## src/rtl/mdc_pkg.sv

```systemverilog
// Shared types and constants for the multi-beverage coffee controller:
// state/status encoding, coin denominations and price lookup.
package mdc_pkg;

    localparam logic [2:0] STATUS_IDLE   = 3'b000;
    localparam logic [2:0] STATUS_CREDIT = 3'b001;
    localparam logic [2:0] STATUS_BREW   = 3'b010;
    localparam logic [2:0] STATUS_CHANGE = 3'b011;
    localparam logic [2:0] STATUS_REFUND = 3'b100;

    // State encoding equals the status code so status comes straight off the state flops.
    typedef enum logic [2:0] {
        ST_IDLE   = STATUS_IDLE,
        ST_CREDIT = STATUS_CREDIT,
        ST_BREW   = STATUS_BREW,
        ST_CHANGE = STATUS_CHANGE,
        ST_REFUND = STATUS_REFUND
    } state_t;

    localparam int COIN_VAL [0:3] = '{5, 10, 25, 50};

    localparam int MAX_BEV = 8;
    localparam int MAX_W   = 16;

    // Extracts the w-bit price of beverage idx from a packed price vector (idx 0 in LSBs).
    function automatic logic [MAX_W-1:0] price_at(input logic [MAX_BEV*MAX_W-1:0] prices,
                                                  input int idx,
                                                  input int w);
        logic [MAX_BEV*MAX_W-1:0] shifted;
        logic [MAX_W-1:0] mask;
        shifted = prices >> (idx * w);
        mask    = (MAX_W'(1) << w) - MAX_W'(1);
        return shifted[MAX_W-1:0] & mask;
    endfunction

endpackage

```

## src/rtl/maquina_de_cafe_multi_if.sv

```systemverilog
// Panel/coin-acceptor/dispenser signal bundle of the coffee controller.
interface maquina_de_cafe_multi_if #(
    parameter int N_BEV    = 4,
    parameter int CREDIT_W = 8
);
    localparam int IDX_W = $clog2(N_BEV);

    logic                coin_valid;
    logic [1:0]          coin_type;
    logic                sel_valid;
    logic [IDX_W-1:0]    sel_idx;
    logic                cancel;
    logic                water_ok;
    logic [N_BEV-1:0]    stock_ok;

    logic [2:0]          status;
    logic [CREDIT_W-1:0] credit;
    logic                dispense;
    logic [IDX_W-1:0]    bev_idx;
    logic                change_valid;
    logic [CREDIT_W-1:0] change_amt;
    logic                coin_reject;
    logic                insufficient;

    modport master (
        output coin_valid, coin_type, sel_valid, sel_idx, cancel, water_ok, stock_ok,
        input  status, credit, dispense, bev_idx, change_valid, change_amt,
               coin_reject, insufficient
    );

    modport slave (
        input  coin_valid, coin_type, sel_valid, sel_idx, cancel, water_ok, stock_ok,
        output status, credit, dispense, bev_idx, change_valid, change_amt,
               coin_reject, insufficient
    );

endinterface

```

## src/rtl/mdc_timer.sv

```systemverilog
// Loadable down-counter with a zero flag; used for brew duration and credit timeout.
module mdc_timer #(
    parameter int W = 8
) (
    input  logic         clk,
    input  logic         rst,
    input  logic         load,
    input  logic         en,
    input  logic [W-1:0] load_val,
    output logic         zero
);

    logic [W-1:0] count;

    // Load wins over counting; the counter parks at zero instead of wrapping.
    always_ff @(posedge clk or negedge rst) begin
        if (!rst) begin
            count <= '0;
        end else if (load) begin
            count <= load_val;
        end else if (en && (count != '0)) begin
            count <= count - W'(1);
        end
    end

    assign zero = (count == '0);

endmodule

```

## src/rtl/maquina_de_cafe_multi.sv

```systemverilog
// Multi-beverage coffee controller: coin credit, priced selection, timed brew,
// change on completion and full refund on cancel, timeout or missing ingredient.
module maquina_de_cafe_multi
    import mdc_pkg::*;
#(
    parameter int                        N_BEV          = 4,
    parameter int                        CREDIT_W       = 8,
    parameter logic [N_BEV*CREDIT_W-1:0] PRICES         = {8'd40, 8'd30, 8'd25, 8'd15},
    parameter int                        BREW_CYCLES    = 16,
    parameter int                        TIMEOUT_CYCLES = 1000
) (
    input  logic                   clk,
    input  logic                   rst,
    maquina_de_cafe_multi_if.slave bus
);

    localparam int IDX_W  = $clog2(N_BEV);
    localparam int BREW_W = $clog2(BREW_CYCLES + 1);
    localparam int TO_W   = $clog2(TIMEOUT_CYCLES + 1);
    localparam logic [MAX_BEV*MAX_W-1:0] PRICE_VEC = (MAX_BEV*MAX_W)'(PRICES);

    state_t              state;
    logic [CREDIT_W-1:0] credit_q;
    logic [CREDIT_W-1:0] change_amt_q;
    logic [IDX_W-1:0]    bev_idx_q;
    logic                dispense_q;
    logic                change_valid_q;
    logic                coin_reject_q;
    logic                insufficient_q;

    logic [CREDIT_W:0]   coin_val;
    logic [CREDIT_W:0]   coin_sum;
    logic                coin_fits;
    logic [CREDIT_W-1:0] credit_in;
    logic                sel_in_range;
    logic                sel_stocked;
    logic [CREDIT_W-1:0] sel_price;
    logic [CREDIT_W-1:0] brew_price;
    logic                any_event;
    logic                brew_go;
    logic                brew_load;
    logic                brew_en;
    logic                brew_zero;
    logic                to_load;
    logic                to_en;
    logic                to_zero;

    // Credit after this cycle's coin, if it fits; shared by every CREDIT-state outcome.
    assign coin_val     = (CREDIT_W+1)'(COIN_VAL[bus.coin_type]);
    assign coin_sum     = {1'b0, credit_q} + coin_val;
    assign coin_fits    = !coin_sum[CREDIT_W];
    assign credit_in    = (bus.coin_valid && coin_fits) ? coin_sum[CREDIT_W-1:0] : credit_q;

    assign sel_in_range = bus.sel_valid && (int'(bus.sel_idx) < N_BEV);
    assign sel_stocked  = bus.water_ok && bus.stock_ok[bus.sel_idx];
    assign sel_price    = CREDIT_W'(price_at(PRICE_VEC, int'(bus.sel_idx), CREDIT_W));
    assign brew_price   = CREDIT_W'(price_at(PRICE_VEC, int'(bev_idx_q), CREDIT_W));
    assign any_event    = bus.coin_valid || bus.sel_valid || bus.cancel;

    assign brew_go   = !bus.cancel && sel_in_range && sel_stocked && (credit_in >= sel_price);
    assign brew_load = (state == ST_CREDIT) && brew_go;
    assign brew_en   = (state == ST_BREW);
    assign to_load   = ((state == ST_IDLE) && bus.coin_valid) || ((state == ST_CREDIT) && any_event);
    assign to_en     = (state == ST_CREDIT) && !any_event;

    mdc_timer #(.W(BREW_W)) u_brew_timer (
        .clk      (clk),
        .rst      (rst),
        .load     (brew_load),
        .en       (brew_en),
        .load_val (BREW_W'(BREW_CYCLES - 1)),
        .zero     (brew_zero)
    );

    mdc_timer #(.W(TO_W)) u_timeout_timer (
        .clk      (clk),
        .rst      (rst),
        .load     (to_load),
        .en       (to_en),
        .load_val (TO_W'(TIMEOUT_CYCLES - 1)),
        .zero     (to_zero)
    );

    // Controller FSM; every output is a flop updated together with the state.
    always_ff @(posedge clk or negedge rst) begin
        if (!rst) begin
            state          <= ST_IDLE;
            credit_q       <= '0;
            change_amt_q   <= '0;
            bev_idx_q      <= '0;
            dispense_q     <= 1'b0;
            change_valid_q <= 1'b0;
            coin_reject_q  <= 1'b0;
            insufficient_q <= 1'b0;
        end else begin
            coin_reject_q  <= 1'b0;
            insufficient_q <= 1'b0;
            change_valid_q <= 1'b0;
            change_amt_q   <= '0;

            case (state)
                ST_IDLE: begin
                    if (bus.coin_valid) begin
                        if (coin_fits) begin
                            credit_q <= coin_sum[CREDIT_W-1:0];
                            state    <= ST_CREDIT;
                        end else begin
                            coin_reject_q <= 1'b1;
                        end
                    end
                end

                ST_CREDIT: begin
                    if (bus.coin_valid && !coin_fits) begin
                        coin_reject_q <= 1'b1;
                    end
                    if (bus.cancel || (sel_in_range && !sel_stocked)) begin
                        change_valid_q <= 1'b1;
                        change_amt_q   <= credit_in;
                        credit_q       <= '0;
                        state          <= ST_REFUND;
                    end else if (sel_in_range && (credit_in < sel_price)) begin
                        insufficient_q <= 1'b1;
                        credit_q       <= credit_in;
                    end else if (sel_in_range) begin
                        credit_q   <= credit_in - sel_price;
                        bev_idx_q  <= bus.sel_idx;
                        dispense_q <= 1'b1;
                        state      <= ST_BREW;
                    end else if (!any_event && to_zero) begin
                        change_valid_q <= 1'b1;
                        change_amt_q   <= credit_q;
                        credit_q       <= '0;
                        state          <= ST_REFUND;
                    end else begin
                        credit_q <= credit_in;
                    end
                end

                ST_BREW: begin
                    coin_reject_q <= bus.coin_valid;
                    // Losing water aborts the drink, so the customer gets its price back.
                    if (!bus.water_ok) begin
                        dispense_q     <= 1'b0;
                        change_valid_q <= 1'b1;
                        change_amt_q   <= credit_q + brew_price;
                        credit_q       <= '0;
                        state          <= ST_REFUND;
                    end else if (brew_zero) begin
                        dispense_q <= 1'b0;
                        if (credit_q != '0) begin
                            change_valid_q <= 1'b1;
                            change_amt_q   <= credit_q;
                            credit_q       <= '0;
                            state          <= ST_CHANGE;
                        end else begin
                            state <= ST_IDLE;
                        end
                    end
                end

                ST_CHANGE, ST_REFUND: begin
                    coin_reject_q <= bus.coin_valid;
                    state         <= ST_IDLE;
                end

                default: begin
                    state <= ST_IDLE;
                end
            endcase
        end
    end

    assign bus.status       = state;
    assign bus.credit       = credit_q;
    assign bus.dispense     = dispense_q;
    assign bus.bev_idx      = bev_idx_q;
    assign bus.change_valid = change_valid_q;
    assign bus.change_amt   = change_amt_q;
    assign bus.coin_reject  = coin_reject_q;
    assign bus.insufficient = insufficient_q;

endmodule

```

## src/flat_wrapper.sv

```systemverilog
// flat-port wrapper written by rule: the top's interface ports become plain ports
module maquina_de_cafe_multi_flat import mdc_pkg::*;
#(
    parameter int                        N_BEV          = 4,
    parameter int                        CREDIT_W       = 8,
    parameter logic [N_BEV*CREDIT_W-1:0] PRICES         = {8'd40, 8'd30, 8'd25, 8'd15},
    parameter int                        BREW_CYCLES    = 16,
    parameter int                        TIMEOUT_CYCLES = 1000
)
  (clk, rst, bus_coin_valid, bus_coin_type, bus_sel_valid, bus_sel_idx, bus_cancel, bus_water_ok, bus_stock_ok, bus_status, bus_credit, bus_dispense, bus_bev_idx, bus_change_valid, bus_change_amt, bus_coin_reject, bus_insufficient);
  maquina_de_cafe_multi_if #(.N_BEV(N_BEV), .CREDIT_W(CREDIT_W)) bus_i ();
  input  logic clk;
  input  logic rst;
  input wire logic [$bits(bus_i.coin_valid)-1:0] bus_coin_valid;
  input wire logic [$bits(bus_i.coin_type)-1:0] bus_coin_type;
  input wire logic [$bits(bus_i.sel_valid)-1:0] bus_sel_valid;
  input wire logic [$bits(bus_i.sel_idx)-1:0] bus_sel_idx;
  input wire logic [$bits(bus_i.cancel)-1:0] bus_cancel;
  input wire logic [$bits(bus_i.water_ok)-1:0] bus_water_ok;
  input wire logic [$bits(bus_i.stock_ok)-1:0] bus_stock_ok;
  output wire logic [$bits(bus_i.status)-1:0] bus_status;
  output wire logic [$bits(bus_i.credit)-1:0] bus_credit;
  output wire logic [$bits(bus_i.dispense)-1:0] bus_dispense;
  output wire logic [$bits(bus_i.bev_idx)-1:0] bus_bev_idx;
  output wire logic [$bits(bus_i.change_valid)-1:0] bus_change_valid;
  output wire logic [$bits(bus_i.change_amt)-1:0] bus_change_amt;
  output wire logic [$bits(bus_i.coin_reject)-1:0] bus_coin_reject;
  output wire logic [$bits(bus_i.insufficient)-1:0] bus_insufficient;
  assign bus_i.coin_valid = bus_coin_valid;
  assign bus_i.coin_type = bus_coin_type;
  assign bus_i.sel_valid = bus_sel_valid;
  assign bus_i.sel_idx = bus_sel_idx;
  assign bus_i.cancel = bus_cancel;
  assign bus_i.water_ok = bus_water_ok;
  assign bus_i.stock_ok = bus_stock_ok;
  assign bus_status = bus_i.status;
  assign bus_credit = bus_i.credit;
  assign bus_dispense = bus_i.dispense;
  assign bus_bev_idx = bus_i.bev_idx;
  assign bus_change_valid = bus_i.change_valid;
  assign bus_change_amt = bus_i.change_amt;
  assign bus_coin_reject = bus_i.coin_reject;
  assign bus_insufficient = bus_i.insufficient;
  maquina_de_cafe_multi #(.N_BEV(N_BEV), .CREDIT_W(CREDIT_W), .PRICES(PRICES), .BREW_CYCLES(BREW_CYCLES), .TIMEOUT_CYCLES(TIMEOUT_CYCLES)) u_core (.clk(clk), .rst(rst), .bus(bus_i));
endmodule
```

## config.mk

```make
export PLATFORM = ihp-sg13g2
export DESIGN_NAME = maquina_de_cafe_multi_flat
export DESIGN_NICKNAME = d
export VERILOG_FILES = /design/src/rtl/mdc_pkg.sv /design/src/rtl/maquina_de_cafe_multi_if.sv /design/src/rtl/mdc_timer.sv /design/src/rtl/maquina_de_cafe_multi.sv /design/src/flat_wrapper.sv
export SDC_FILE = /design/constraint.sdc
export NUM_CORES = 1
export LEC_CHECK = 0
export BUFFER_PORTS_ARGS = -buffer_cell sg13g2_buf_2
export CELL_PAD_IN_SITES_DETAIL_PLACEMENT = 1
export CELL_PAD_IN_SITES_GLOBAL_PLACEMENT = 1
export CORE_MARGIN = 25
export CORE_UTILIZATION = 35
export CTS_CLUSTER_DIAMETER = 100
export DETAILED_ROUTE_END_ITERATION = 8
export PLACE_DENSITY = 0.69
export RECOVER_POWER = 100
export SYNTH_ARGS = -nofsm -noshare
export SYNTH_HDL_FRONTEND = slang
export SYNTH_SLANG_ARGS = --single-unit
```

## constraint.sdc

```tcl
create_clock -name clk -period 3.6 [get_ports clk]
set_input_delay 0.36 -clock clk [delete_from_list [all_inputs] [get_ports clk]]
set_output_delay 0.36 -clock clk [all_outputs]
set_load 0.1 [all_outputs]
```

* Yosys cells after proc, flatten, opt, wreduce, memory -nomap -nowiden
Index checks and enable logic that the tools add are counted.
** Word-level totals
- Input bits :: 14
- Bits in registers :: 40
- Word-level logic and storage cells :: 134
- Output and inout port bits :: 25
** Cells by class
- Shift-type cells :: 2
- Magnitude comparators :: 4
- Equal/unequal tests :: 13
- Bitwise gates (word level) :: 3
- Reductions and logical operators :: 38
- Mux-type cells :: 59
- $add $sub $neg :: 5
** Operators by type and width (number)
- two-way mux 8 bit :: 17
- binary-select mux 32 bit (select 2 bit) :: 1
- right shift 30 x 5 -> 8 bit (first input constant) :: 2
- two-way mux 3 bit :: 8
- one-hot mux 8 bit (3 select lines) :: 1
- two-way mux 10 bit :: 2
- two-way mux 1 bit :: 19
- two-way mux 9 bit :: 2
- one-hot mux 8 bit (2 select lines) :: 1
- logical AND 1 bit :: 15
- AND reduction 5 bit :: 3
- logical NOT 10 bit :: 1
- two-way mux 5 bit :: 2
- != test 2 bit (second input constant) :: 5
- nonzero test 10 bit :: 1
- subtractor 10 x 1 -> 10 bit (second input constant) :: 1
- adder 8 x 9 -> 9 bit :: 1
- one-hot mux 3 bit (3 select lines) :: 1
- adder 8 bit :: 1
- >= comparator 8 bit :: 1
- less-than comparator 8 bit :: 1
- nonzero test 8 bit :: 1
- subtractor 8 bit :: 1
- equality test 3 x 2 -> 1 bit (second input constant) :: 2
- other kinds (23) :: 34

* Longest topological paths before layout
Gate-level depths: netlist of run 1.
- Depth after elaboration :: 13
- Depth in mapped cells :: 13

* By module
Synthesis of run 1 repeated with hierarchy kept, for this count alone.
** Second synthesis, totals
- Cell total of the unflattened synthesis :: 470
- Area, all modules :: 6170.1 µm²
** Modules (own cells, without submodules)
- maquina_de_cafe_multi :: cells an instance 361, sequential area each 1224.7 µm², instances 1, area an instance 4530.1 µm²
- mdc_timer at u_core.u_timeout_timer :: cells an instance 73, sequential area each 489.9 µm², instances 1, area an instance 1086.6 µm²
- mdc_timer at u_core.u_brew_timer :: cells an instance 36, sequential area each 244.9 µm², instances 1, area an instance 553.4 µm²

* Worst setup path after synthesis of run 1
Ideal clock, no wire load.
- Kind :: register -> register
- Start point :: register u_core.credit_q[2], in the netlist u_core.bus.credit[2]
- End point :: register u_core.state[1], in the netlist u_core.bus.status[1]
- Data arrival time :: 2206 ps
- Setup time :: 122 ps
- Slack :: 1272 ps
- Data required time :: 3478 ps
- Stages on the path, launching flop included :: 14
- Cell sequence :: dfrbpq_1 buf_16 a22oi_1 nand3b_1 a221oi_1 buf_4 nor2_2 xnor2_1 or4_1 a221oi_1 a221oi_1 buf_4 nor2_2 mux2_1
** On the way
- Word-level cells in the longest chain between the ends :: 8
- Elaborated cells on any way between the ends :: 14
** RTL lines
- start, declared :: line maquina_de_cafe_multi.sv:23 : logic [CREDIT_W-1:0] credit_q;
- start signal, assigned :: line maquina_de_cafe_multi.sv:105 : credit_q <= coin_sum[CREDIT_W-1:0];
- start signal, assigned :: line maquina_de_cafe_multi.sv:124 : credit_q <= credit_in;
- start signal, assigned :: line maquina_de_cafe_multi.sv:126 : credit_q <= credit_in - sel_price;
- adder 8 x 9 -> 9 bit :: line maquina_de_cafe_multi.sv:50 : assign coin_sum = {1'b0, credit_q} + coin_val;
- logical NOT 1 bit :: line maquina_de_cafe_multi.sv:51 : assign coin_fits = !coin_sum[CREDIT_W];
- logical AND 1 bit :: line maquina_de_cafe_multi.sv:52 : assign credit_in = (bus.coin_valid && coin_fits) ? coin_sum[CREDIT_W-1:0] : credit_q;
- two-way mux 8 bit :: line maquina_de_cafe_multi.sv:52
- less-than comparator 8 bit :: line maquina_de_cafe_multi.sv:122 : end else if (sel_in_range && (credit_in < sel_price)) begin
- logical AND 1 bit :: line maquina_de_cafe_multi.sv:122
- != test 3 bit (no line)
- AND reduction 5 bit (no line)
- end signal, assigned :: line maquina_de_cafe_multi.sv:121 : state <= ST_REFUND;
- end signal, assigned :: line maquina_de_cafe_multi.sv:129 : state <= ST_BREW;
- end signal, assigned :: line maquina_de_cafe_multi.sv:134 : state <= ST_REFUND;
- end, declared :: line maquina_de_cafe_multi.sv:22 : state_t state;
Several ways; a longest one is shown, not always the timed one. The select of a mux whose other input is x is not followed.
A chain may end at the register's enable or synchronous reset.

* Worst setup path after layout of run 1
- Start point :: register u_core.credit_q[2], in the netlist u_core.bus.credit[2]
- End point :: register u_core.bev_idx_q[0], in the netlist u_core.bus.bev_idx[0]
** On the way
- Word-level cells in the longest chain between the ends :: 8
** RTL lines
- adder 8 x 9 -> 9 bit :: line maquina_de_cafe_multi.sv:50
- logical NOT 1 bit :: line maquina_de_cafe_multi.sv:51
- logical AND 1 bit :: line maquina_de_cafe_multi.sv:52
- two-way mux 8 bit (*) :: line maquina_de_cafe_multi.sv:52
- less-than comparator 8 bit (*) :: line maquina_de_cafe_multi.sv:122
- logical AND 1 bit (*) :: line maquina_de_cafe_multi.sv:122
- NOT 1 bit (no line) (*)
- AND reduction 4 bit (no line) (*)
- end signal, assigned :: line maquina_de_cafe_multi.sv:127 : bev_idx_q <= bus.sel_idx;
- end, declared :: line maquina_de_cafe_multi.sv:25 : logic [IDX_W-1:0] bev_idx_q;
Every way passes the cells marked *; elsewhere a longest branch is shown, timed or not.

==> out/results.ini, run 1 <==
[worst_setup_path]
worstSetupPathType=flip-flop to flip-flop
reg2reg_setup_slack_ps=620
reg2reg_depth=13
r2r_start=u_core.bus.credit[2]
crit_fanout=8
crit_end=u_core.bus.bev_idx[0]
crit_path_end_kind=flip-flop
crit_required_ps=3710
cp_data_arrival_time_ps=3090
start_kind=flip-flop
r2r-end=u_core.bus.bev_idx[0]
crit_path_start=u_core.bus.credit[2]

[drt]
drc=0
wl_metal4_um=714
drt_pass1_iterations=4
metal3WireLength_um=7468
wl_per_cell_um=31.32
vias=3696
ant_nets=0
avgViaCountPerCell=6.908
drt_iter0_markers=234
detail_route.wirelength_um=16760
wl_metal2_um=8569

[layout]
area_growth_pct=3.857
fill_cells=1346
antenna_cells=0
drive_above_1_share=0.04673
fin_area_sq_um=6644
nNetsFinal=551

[clock_network]
clk_pin_slew_worst_paths_ps=50
post-cts-setup-buffer-count=0
cts-htree-levels=3
clock_latency_ps=240
cts_buffer_depth=2
cts_num_sinks=40
cts_tree=built
hold_buffers=0
cts_made_buffers=9
ctsResizeCount=0
root_buffer=buf_4

[floorplan]
dieArea_sq_um=34300
ios=39
start_util=0.3598
nWellTaps=0
fp-row-count=35
coreArea_sq_um=17780
die_x_um=185.2
die_h_um=185.2

[yosys]
synthTopCellsByCount=o21ai_1, nand2_1, nor2_1
yosys.area.top_type=dfrbpq_1
syn_area_per_cell_sq_um=13.06
yosysWarnings=1
synthTopCellsByArea=dfrbpq_1, o21ai_1, nand2_1
ys.flop_type=dfrbpq_1
synth_cells=490
synth-seq-area-share=0.3063
netlist_area_sq_um=6398
synth_most_common_cell=o21ai_1
synth_top_cell_area_share=0.3063
synth_fp_nets=504
synth_seq_cells=40
synthDistinctLibCells=35

[sta]
skew_ps=11.88
layout_setup_ws_ps=623.4
drv_fanout=0
rsz0062_at_grt=no
tns_ps=0
tightest_slew_ps=503.6
finalCritPeriodShare=0.8268
finalCriticalPeriod_ps=2977
setup_viol=0
max_freq_mhz=336.0
slew_headroom=0.7991
hold_viol_final=0
slew_violations=0

[placed_design]
dp_hpwl_um=13620
numPortBuffers=38
gp_congestion=0.5092
place_area_sq_um=6572
dp_slack_ps=679.9

[job]
max_cap_viol_count=0

[pwr]
p_leak_nw=665.4
p_clk_frac=0.074
internal-power_mw=1.343
ir_drop_mv=4.723
p_seq_frac=0.333
p_sw_frac=0.4967
p_sw_mw=1.327
combPwrFrac=0.593
p_per_area_nw_per_um2=402.0

[worst_hold_path]
hold_path.class=flip-flop to flip-flop

[global_route]
grt_first_pass_wirelength_um=26250
grt_start_max_net_pins=9
overflow=0
antenna_found_initial=0
grt_pass1_vias=3783
grt.total_usage=0.06762

[status]
status=complete, no violations

## routing by layer
layer / up-vias / global-route usage / share of wire
Metal1: 1859 / - / -
Metal2: 1730 / 0.1690 / 0.51
Metal3: 105 / 0.1065 / 0.45
Metal4: 2 / 0.002113 / 0.043
Metal5: - / 0 / 0.00030
## final cells by class
type | instances | area, sq um | share of cell area
clock buffer | 9 | 130.6 | 0.01966
timing repair buffer | 77 | 580.6 | 0.08738
sequential | 40 | 1960 | 0.2949
inverter | 19 | 103.4 | 0.01557
multi-input combinational | 390 | 3870 | 0.5825
## how the worst min path moves through the flow
stage | startpoint | to | slack, ps | depth (start not counted)
final | u_core.u_timeout_timer.count[5] | u_core.u_timeout_timer.count[5] | 290 | 1
after floorplan | u_core.u_brew_timer.count[4] | u_core.u_brew_timer.count[4] | 260 | 2
after global placement | u_core.u_timeout_timer.count[5] | u_core.u_timeout_timer.count[5] | 280 | 1
after detailed placement | u_core.u_timeout_timer.count[5] | u_core.u_timeout_timer.count[5] | 280 | 1
after CTS | u_core.u_timeout_timer.count[5] | u_core.u_timeout_timer.count[5] | 290 | 1
after global routing | u_core.u_timeout_timer.count[5] | u_core.u_timeout_timer.count[5] | 310 | 1
## flip-flops by register name, summed over array words and instances (netlist names)
name	count
u_core.bus.insufficient	1
u_core.bus.dispense	1
u_core.u_brew_timer.count	5
u_core.bus.change_valid	1
u_core.bus.bev_idx	2
u_core.bus.coin_reject	1
u_core.bus.change_amt	8
u_core.bus.credit	8
u_core.bus.status	3
u_core.u_timeout_timer.count	10
## critical path, cell delays in order, from the launching register on
cell	delay, ps
dfrbpq_1	280
buf_1	210
nand3_1	160
and2_1	130
a221oi_1	260
buf_1	240
nor3_1	150
xnor2_1	280
o21ai_1	150
a22oi_1	160
a21o_2	170
buf_1	180
nand2_1	270
mux2_1	190
## cells in the final DEF (no fill, tap or decap), types with 9 or more instances in the layout
cell type,synthesis,layout
mux2_1,11,11
a21oi_1,34,34
buf_2,4,12
a22oi_1,23,23
nor2b_1,12,12
nand2_1,44,45
dfrbpq_1,40,40
a221oi_1,14,14
o21ai_1,69,69
a21o_1,15,15
buf_4,4,9
xnor2_1,15,15
and2_1,16,16
buf_1,27,65
nand2b_1,13,13
inv_1,19,19
nor3_1,20,21
nand3_1,16,16
nor2_1,43,43
## through the flow
step	utilization	cells	hold WS [ps]	power (mW)
2_1_floorplan	-	490	256.4	2.185
3_3_place_gp	0.3696	526	276.9	2.459
3_5_place_dp	0.3696	526	282.7	2.500
4_1_cts	0.3769	535	294.0	2.708
5_1_grt	0.3737	535	305.5	2.857
6_report	0.3737	535	294.0	2.671
## power groups by stage
| stage | logic (mW) | registers [mW] | clock network [mW] |
|---|---|---|---|
| finish | 1.58 | 0.888 | 0.198 |
| global route | 1.73 | 0.903 | 0.221 |
| CTS | 1.61 | 0.890 | 0.203 |
| detailed placement | 1.60 | 0.896 | 0 |
| global placement | 1.57 | 0.893 | 0 |
| floorplan | 0.963 | 1.22 | 0 |
## cell families after synthesis
kind of cell    count (synthesis)  share of synthesized area
buf+inv                        60                    0.08708
compound gates                156                     0.2489
mux                            12                    0.03716
flops                          40                     0.3063
xor+xnor                       18                    0.04085
simple gates                  204                     0.2797
(Power assumes the default switching activity.)
==> run 2, diff against run 1 <==
--- a/config.mk
+++ b/config.mk
@@ -5,6 +5,7 @@
 export SDC_FILE = /design/constraint.sdc
 export NUM_CORES = 1
 export LEC_CHECK = 0
+export ABC_AREA = 1
 export BUFFER_PORTS_ARGS = -buffer_cell sg13g2_buf_2
 export CELL_PAD_IN_SITES_DETAIL_PLACEMENT = 1
 export CELL_PAD_IN_SITES_GLOBAL_PLACEMENT = 1
@@ -12,7 +13,7 @@
 export CORE_UTILIZATION = 35
 export CTS_CLUSTER_DIAMETER = 100
 export DETAILED_ROUTE_END_ITERATION = 8
-export PLACE_DENSITY = 0.69
+export PLACE_DENSITY = 0.71
 export RECOVER_POWER = 100
 export SYNTH_ARGS = -nofsm -noshare
 export SYNTH_HDL_FRONTEND = slang
==> constraint.sdc (replaced) <==
create_clock -name clk -period 2.8 [get_ports clk]
set_input_delay 0.28 -clock clk [delete_from_list [all_inputs] [get_ports clk]]
set_output_delay 0.28 -clock clk [all_outputs]
set_load 0.1 [all_outputs]
==> out/results.ini, run 2 <==
[status]
status=complete, no violations

[global_route]
grt_start_max_net_pins=9
grt.total_usage=0.06257
overflow=0
grt_first_pass_wirelength_um=21880
grt_pass1_vias=3313
antenna_found_initial=0

[drt]
wl_per_cell_um=27.50
drt_iter0_markers=138
vias=2975
avgViaCountPerCell=6.084
detail_route.wirelength_um=13450
drt_pass1_iterations=4
drc=0
ant_nets=0

[layout]
drive_above_1_share=0.07566
largest_reg_flops=10
mostFrequentLayoutCells=nand2_1, nor2_1, inv_1, buf_1, o21ai_1
layout_commonest_cell=nand2_1
antenna_cells=0
area_growth_pct=8.231
fill_cells=1156
fin_area_sq_um=5750
nNetsFinal=505
fin_util=0.3884
regMostFlops=u_core.u_timeout_timer.count

[worst_setup_path]
cp_data_arrival_time_ps=2630
reg2reg_setup_slack_ps=280
r2r_start=u_core.bus.credit[1]
reg2reg_depth=20
r2r-end=u_core.bus.bev_idx[0]
worstSetupPathType=flip-flop to flip-flop
start_kind=flip-flop
crit_path_end_kind=flip-flop
crit_fanout=8
crit_required_ps=2900

[yosys]
synthTopCellsByCount=nand2_1, inv_1, nor2_1
yosys.area.top_type=dfrbpq_1
synth_seq_cells=40
netlist_area_sq_um=5313
syn_area_per_cell_sq_um=12.33
synth_cells=431
synth_top_cell_area_share=0.3689
ys.flop_type=dfrbpq_1
synth-seq-area-share=0.3689
synth_fp_nets=445
yosysWarnings=1
synthTopCellsByArea=dfrbpq_1, nand2_1, nor2_1
synthDistinctLibCells=28
synth_most_common_cell=nand2_1

[clock_network]
post-cts-setup-buffer-count=0
cts_made_buffers=9
ctsResizeCount=0
cts_tree=built
clock_latency_ps=230
cts-htree-levels=3
clk_pin_slew_worst_paths_ps=50
cts_buffer_depth=2
hold_buffers=0
root_buffer=buf_4
cts_num_sinks=40

[floorplan]
die_x_um=173.2
coreArea_sq_um=14810
die_h_um=173.2
ios=39
start_util=0.3588
nWellTaps=0
fp-row-count=32
dieArea_sq_um=30000

[placed_design]
dp_hpwl_um=11210
numPortBuffers=38
place_area_sq_um=5672
dp_slack_ps=255.6
gp_congestion=0.5165

[sta]
max_freq_mhz=396.1
drv_fanout=0
rsz0062_at_grt=no
layout_setup_ws_ps=275.3
skew_ps=10.46
finalCritPeriodShare=0.9017
finalCriticalPeriod_ps=2525
setup_viol=0
tightest_slew_ps=433.7
slew_violations=0
slew_headroom=0.8270
tns_ps=0
hold_viol_final=0

[pwr]
total_power_mw=3.236
ir_drop_mv=5.123
p_leak_nw=531.4
p_per_area_nw_per_um2=562.9

[worst_hold_path]
hold_path.class=input pin to flip-flop
holdPathEnd=u_core.bus.status[1]
hp-start=bus_water_ok
min_path_cells=3

[job]
max_cap_viol_count=0

[run 2: area by class of cell]
type                            instances  area [sq um]  area share
Inverter                               64         357.4     0.06216
Clock buffer                            9         130.6     0.02272
Multi-Input combinational cell        318          2858      0.4970
Timing Repair Buffer                   58         442.7     0.07700
Sequential cell                        40          1961      0.3411
[run 2: cells by family after synthesis]
logic type / count (synthesis) / share of synthesized area
buffers and inverters: 73 / 0.09154
AOI/OAI and AO/OA: 94 / 0.1721
DFF: 40 / 0.3689
and+or+nand+nor: 204 / 0.3129
xor gates and xnor gates: 20 / 0.05465
[run 2: metrics by stage]
step,hold slack [ps],std cells
2_1_floorplan,264.8,431
3_3_place_gp,280.7,480
3_5_place_dp,288.0,480
4_1_cts,272.6,489
5_1_grt,289.2,489
6_report,289.8,489
[run 2: worst max path at each step]
| stage | startpoint | endpoint | slack (ps) | cells after the start |
|---|---|---|---|---|
| detailed placement | bus_coin_type[0] | u_core.bus.bev_idx[0] | 260 | 22 |
| CTS | u_core.bus.credit[1] | u_core.bus.bev_idx[0] | 260 | 20 |
| finish | u_core.bus.credit[1] | u_core.bus.bev_idx[0] | 280 | 20 |
| global placement | u_core.bus.credit[1] | u_core.bus.credit[5] | 390 | 22 |
| global route | u_core.bus.credit[1] | u_core.bus.status[1] | 30 | 21 |
| floorplan | u_core.bus.credit[1] | u_core.bus.credit[5] | 290 | 22 |
[run 2: critical path, cell delays in order, from the launching register on]
cell      delay (ps)
dfrbpq_2         250
inv_2             90
nor2_2            90
nand3_1           80
nand2_1           70
nand3_1          110
nand2_1           80
nand4_1          140
buf_1            160
nand3_1           70
nand3_1          130
a21oi_1          150
nand2_1          120
nand4_1           70
nand2_1          110
nand2_2           60
nand3_1          190
nand2_2          120
buf_1            170
nand2_1           80
o21ai_1           40
[run 2: per-layer routing]
metal | global-route usage | routed length [um] | up-vias | part of all wire
Metal5 | 0 | 0 | - | 0
Metal4 | 0 | 252 | 0 | 0.019
Metal3 | 0.1035 | 6111 | 36 | 0.45
Metal2 | 0.1518 | 7086 | 1393 | 0.53
Metal1 | - | - | 1546 | -
[run 2: where the power goes]
group | internal, mW | switching [mW]
Clock | 0.118 | 0.132
Combinational | 0.465 | 1.37
Sequential | 1.03 | 0.118
==> run 3, diff against run 2 <==
--- a/config.mk
+++ b/config.mk
@@ -13,7 +13,7 @@
 export CORE_UTILIZATION = 35
 export CTS_CLUSTER_DIAMETER = 100
 export DETAILED_ROUTE_END_ITERATION = 8
-export PLACE_DENSITY = 0.71
+export PLACE_DENSITY = 0.66
 export RECOVER_POWER = 100
 export SYNTH_ARGS = -nofsm -noshare
 export SYNTH_HDL_FRONTEND = slang
==> constraint.sdc (replaced) <==
create_clock -name clk -period 2.8 [get_ports clk]
set_input_delay 0.84 -clock clk [delete_from_list [all_inputs] [get_ports clk]]
set_output_delay 0.84 -clock clk [all_outputs]
set_load 0.1 [all_outputs]
==> out/results.ini, run 3 (same netlist as run 2, synthesis figures left out) <==
[status]
status=complete, no violations

[sta]
setup_viol=0
drv_fanout=0
timing.hold.ws_ps=297.0
skew_ps=3.682
layout_setup_ws_ps=170.1
max_freq_mhz=380.2
finalCritPeriodShare=0.9393
slew_violations=0
tightest_slew_ps=430.7
finalCriticalPeriod_ps=2630
hold_viol_final=0
slew_headroom=0.8282

[worst_setup_path]
crit_end=u_core.bus.status[1]
crit_path_start=bus_coin_type[0]
worstSetupPathType=input pin to flip-flop
r2r_start=u_core.bus.credit[1]
reg2reg_setup_slack_ps=420
crit_required_ps=2900
slowest_stage=xnor2_1
max_stage_delay_ps=170
cp_data_arrival_time_ps=2730
crit_fanout=6
start_kind=input pin
r2r-end=u_core.u_brew_timer.count[1]
crit_path_end_kind=flip-flop
reg2reg_depth=20
crit_chain=buf_2 > o21ai_1 > buf_1 > buf_1 > nand2_1 > nor3_1 > a21o_1 > nand2b_1 > nand3_1 > o21ai_1 > xnor2_1 > nand2_1 > o21ai_1 > xnor2_1 > nand2_2 > nand4_1 > nand2_1 > inv_1 > nand2_1 > o21ai_1

[global_route]
grt.metal4_usage=0.0002919
grt_pass1_vias=3306
grt_first_pass_wirelength_um=21670
grt_busiest_layer=Metal2
antenna_found_initial=0
metal3_usage=0.09628
grt.total_usage=0.06212
grt_start_max_net_pins=9
overflow=0
grt_use_metal2=0.1588

[drt]
ant_nets=0
wl_per_cell_um=26.68
drc=0
drt_pass1_iterations=4
detail_route.wirelength_um=13740
vias=3109
avgViaCountPerCell=6.037
drt_iter0_markers=144

[layout]
fin_util=0.4038
multi_input_area_sq_um=2872
nNetsFinal=531
layout.cells.non_filler=515
drive_above_1_share=0.08350
regMostFlops=u_core.u_timeout_timer.count
layout_commonest_cell=nand2_1
fill_cells=1156
antenna_cells=0
seqCellArea_sq_um=1960
area_growth_pct=12.53
mostFrequentLayoutCells=nand2_1, buf_1, inv_1, nor2_1, o21ai_1
largest_reg_flops=10

[pwr]
p_per_area_nw_per_um2=554.8
p_leak_nw=519.6
ir_drop_mv=9.875
total_power_mw=3.317

[floorplan]
die_x_um=173.2
coreArea_sq_um=14810
die_h_um=173.2
fp-row-count=32
dieArea_sq_um=30000
nWellTaps=0
start_util=0.3588
ios=39

[clock_network]
hold_buffers=0
cts_made_buffers=9
clk_pin_slew_worst_paths_ps=40
clock_latency_ps=230
cts_num_sinks=40
root_buffer=buf_4
cts_buffer_depth=2
cts-htree-levels=3
cts_tree=built

[placed_design]
dpl.cell_count=502
dp_hpwl_um=11470
numPortBuffers=38
gp_congestion=0.4980
dp_slack_ps=-63.10

[worst_hold_path]
hold_path.class=flip-flop to flip-flop

[job]
max_cap_viol_count=0

[run 3: cell types whose count changed in the layout (fill, tap and decap cells not counted)]
cell,change
inv_2,-1
nand2_1,-1
dfrbpq_2,-1
a21oi_2,+2
buf_4,+1
inv_1,+1
dfrbpq_1,+1
a21oi_1,-2
buf_8,+1
buf_1,+21
nand2_2,+1
buf_2,+3
[run 3: worst max-delay path: cells and delay by family]
family	cells	cell delay, ps
AO/OA/AOI/OAI	5	510
XOR/XNOR	2	310
buffers and inverters	4	350
AND/OR/NAND/NOR	9	740
[run 3: how the worst min path moves through the flow]
stage / from / to / slack (ps) / depth (start not counted)
2_1_floorplan: u_core.u_brew_timer.count[4] / u_core.u_brew_timer.count[4] / 260 / 2
3_5_place_dp: u_core.u_timeout_timer.count[5] / u_core.u_timeout_timer.count[5] / 290 / 2
3_3_place_gp: u_core.u_brew_timer.count[4] / u_core.u_brew_timer.count[4] / 280 / 2
6_report: u_core.u_timeout_timer.count[5] / u_core.u_timeout_timer.count[5] / 300 / 2
5_1_grt: u_core.u_timeout_timer.count[5] / u_core.u_timeout_timer.count[5] / 320 / 2
4_1_cts: u_core.u_timeout_timer.count[5] / u_core.u_timeout_timer.count[5] / 300 / 2
[run 3: where the power goes]
| group | switching (mW) | internal [mW] | total (mW) |
|---|---|---|---|
| sequential | 0.125 | 1.03 | 1.16 |
| combinational | 1.39 | 0.521 | 1.92 |
| clock | 0.127 | 0.118 | 0.245 |
| total | 1.65 | 1.67 | 3.32 |
[run 3: per-layer routing]
layer   vias to the layer above  routed length [um]
Metal1                     1605                   -
Metal2                     1448                7403
Metal3                       56                5982
Metal4                        0                 354
Metal5                        -                   0
[run 3: repair_timing]
action	CTS	global route
setup buffers	0	4
resized for setup	0	4
endpoints found under the setup margin	0	9
hold endpoints to repair	0	0
[run 3: stage by stage]
step | instance area (sq um) | TNS [ps]
2_1_floorplan | 5313 | 0
3_3_place_gp | 5859 | 0
3_5_place_dp | 5859 | -350.8
4_1_cts | 5989 | 0
5_1_grt | 5978 | -39.11
6_report | 5978 | 0
[run 3: cell type report]
type / count / area share
multi-input combinational: 318 / 0.4804
sequential: 40 / 0.3278
timing repair buffer: 84 / 0.1105
inverter: 64 / 0.05948
clock buffer: 9 / 0.02185
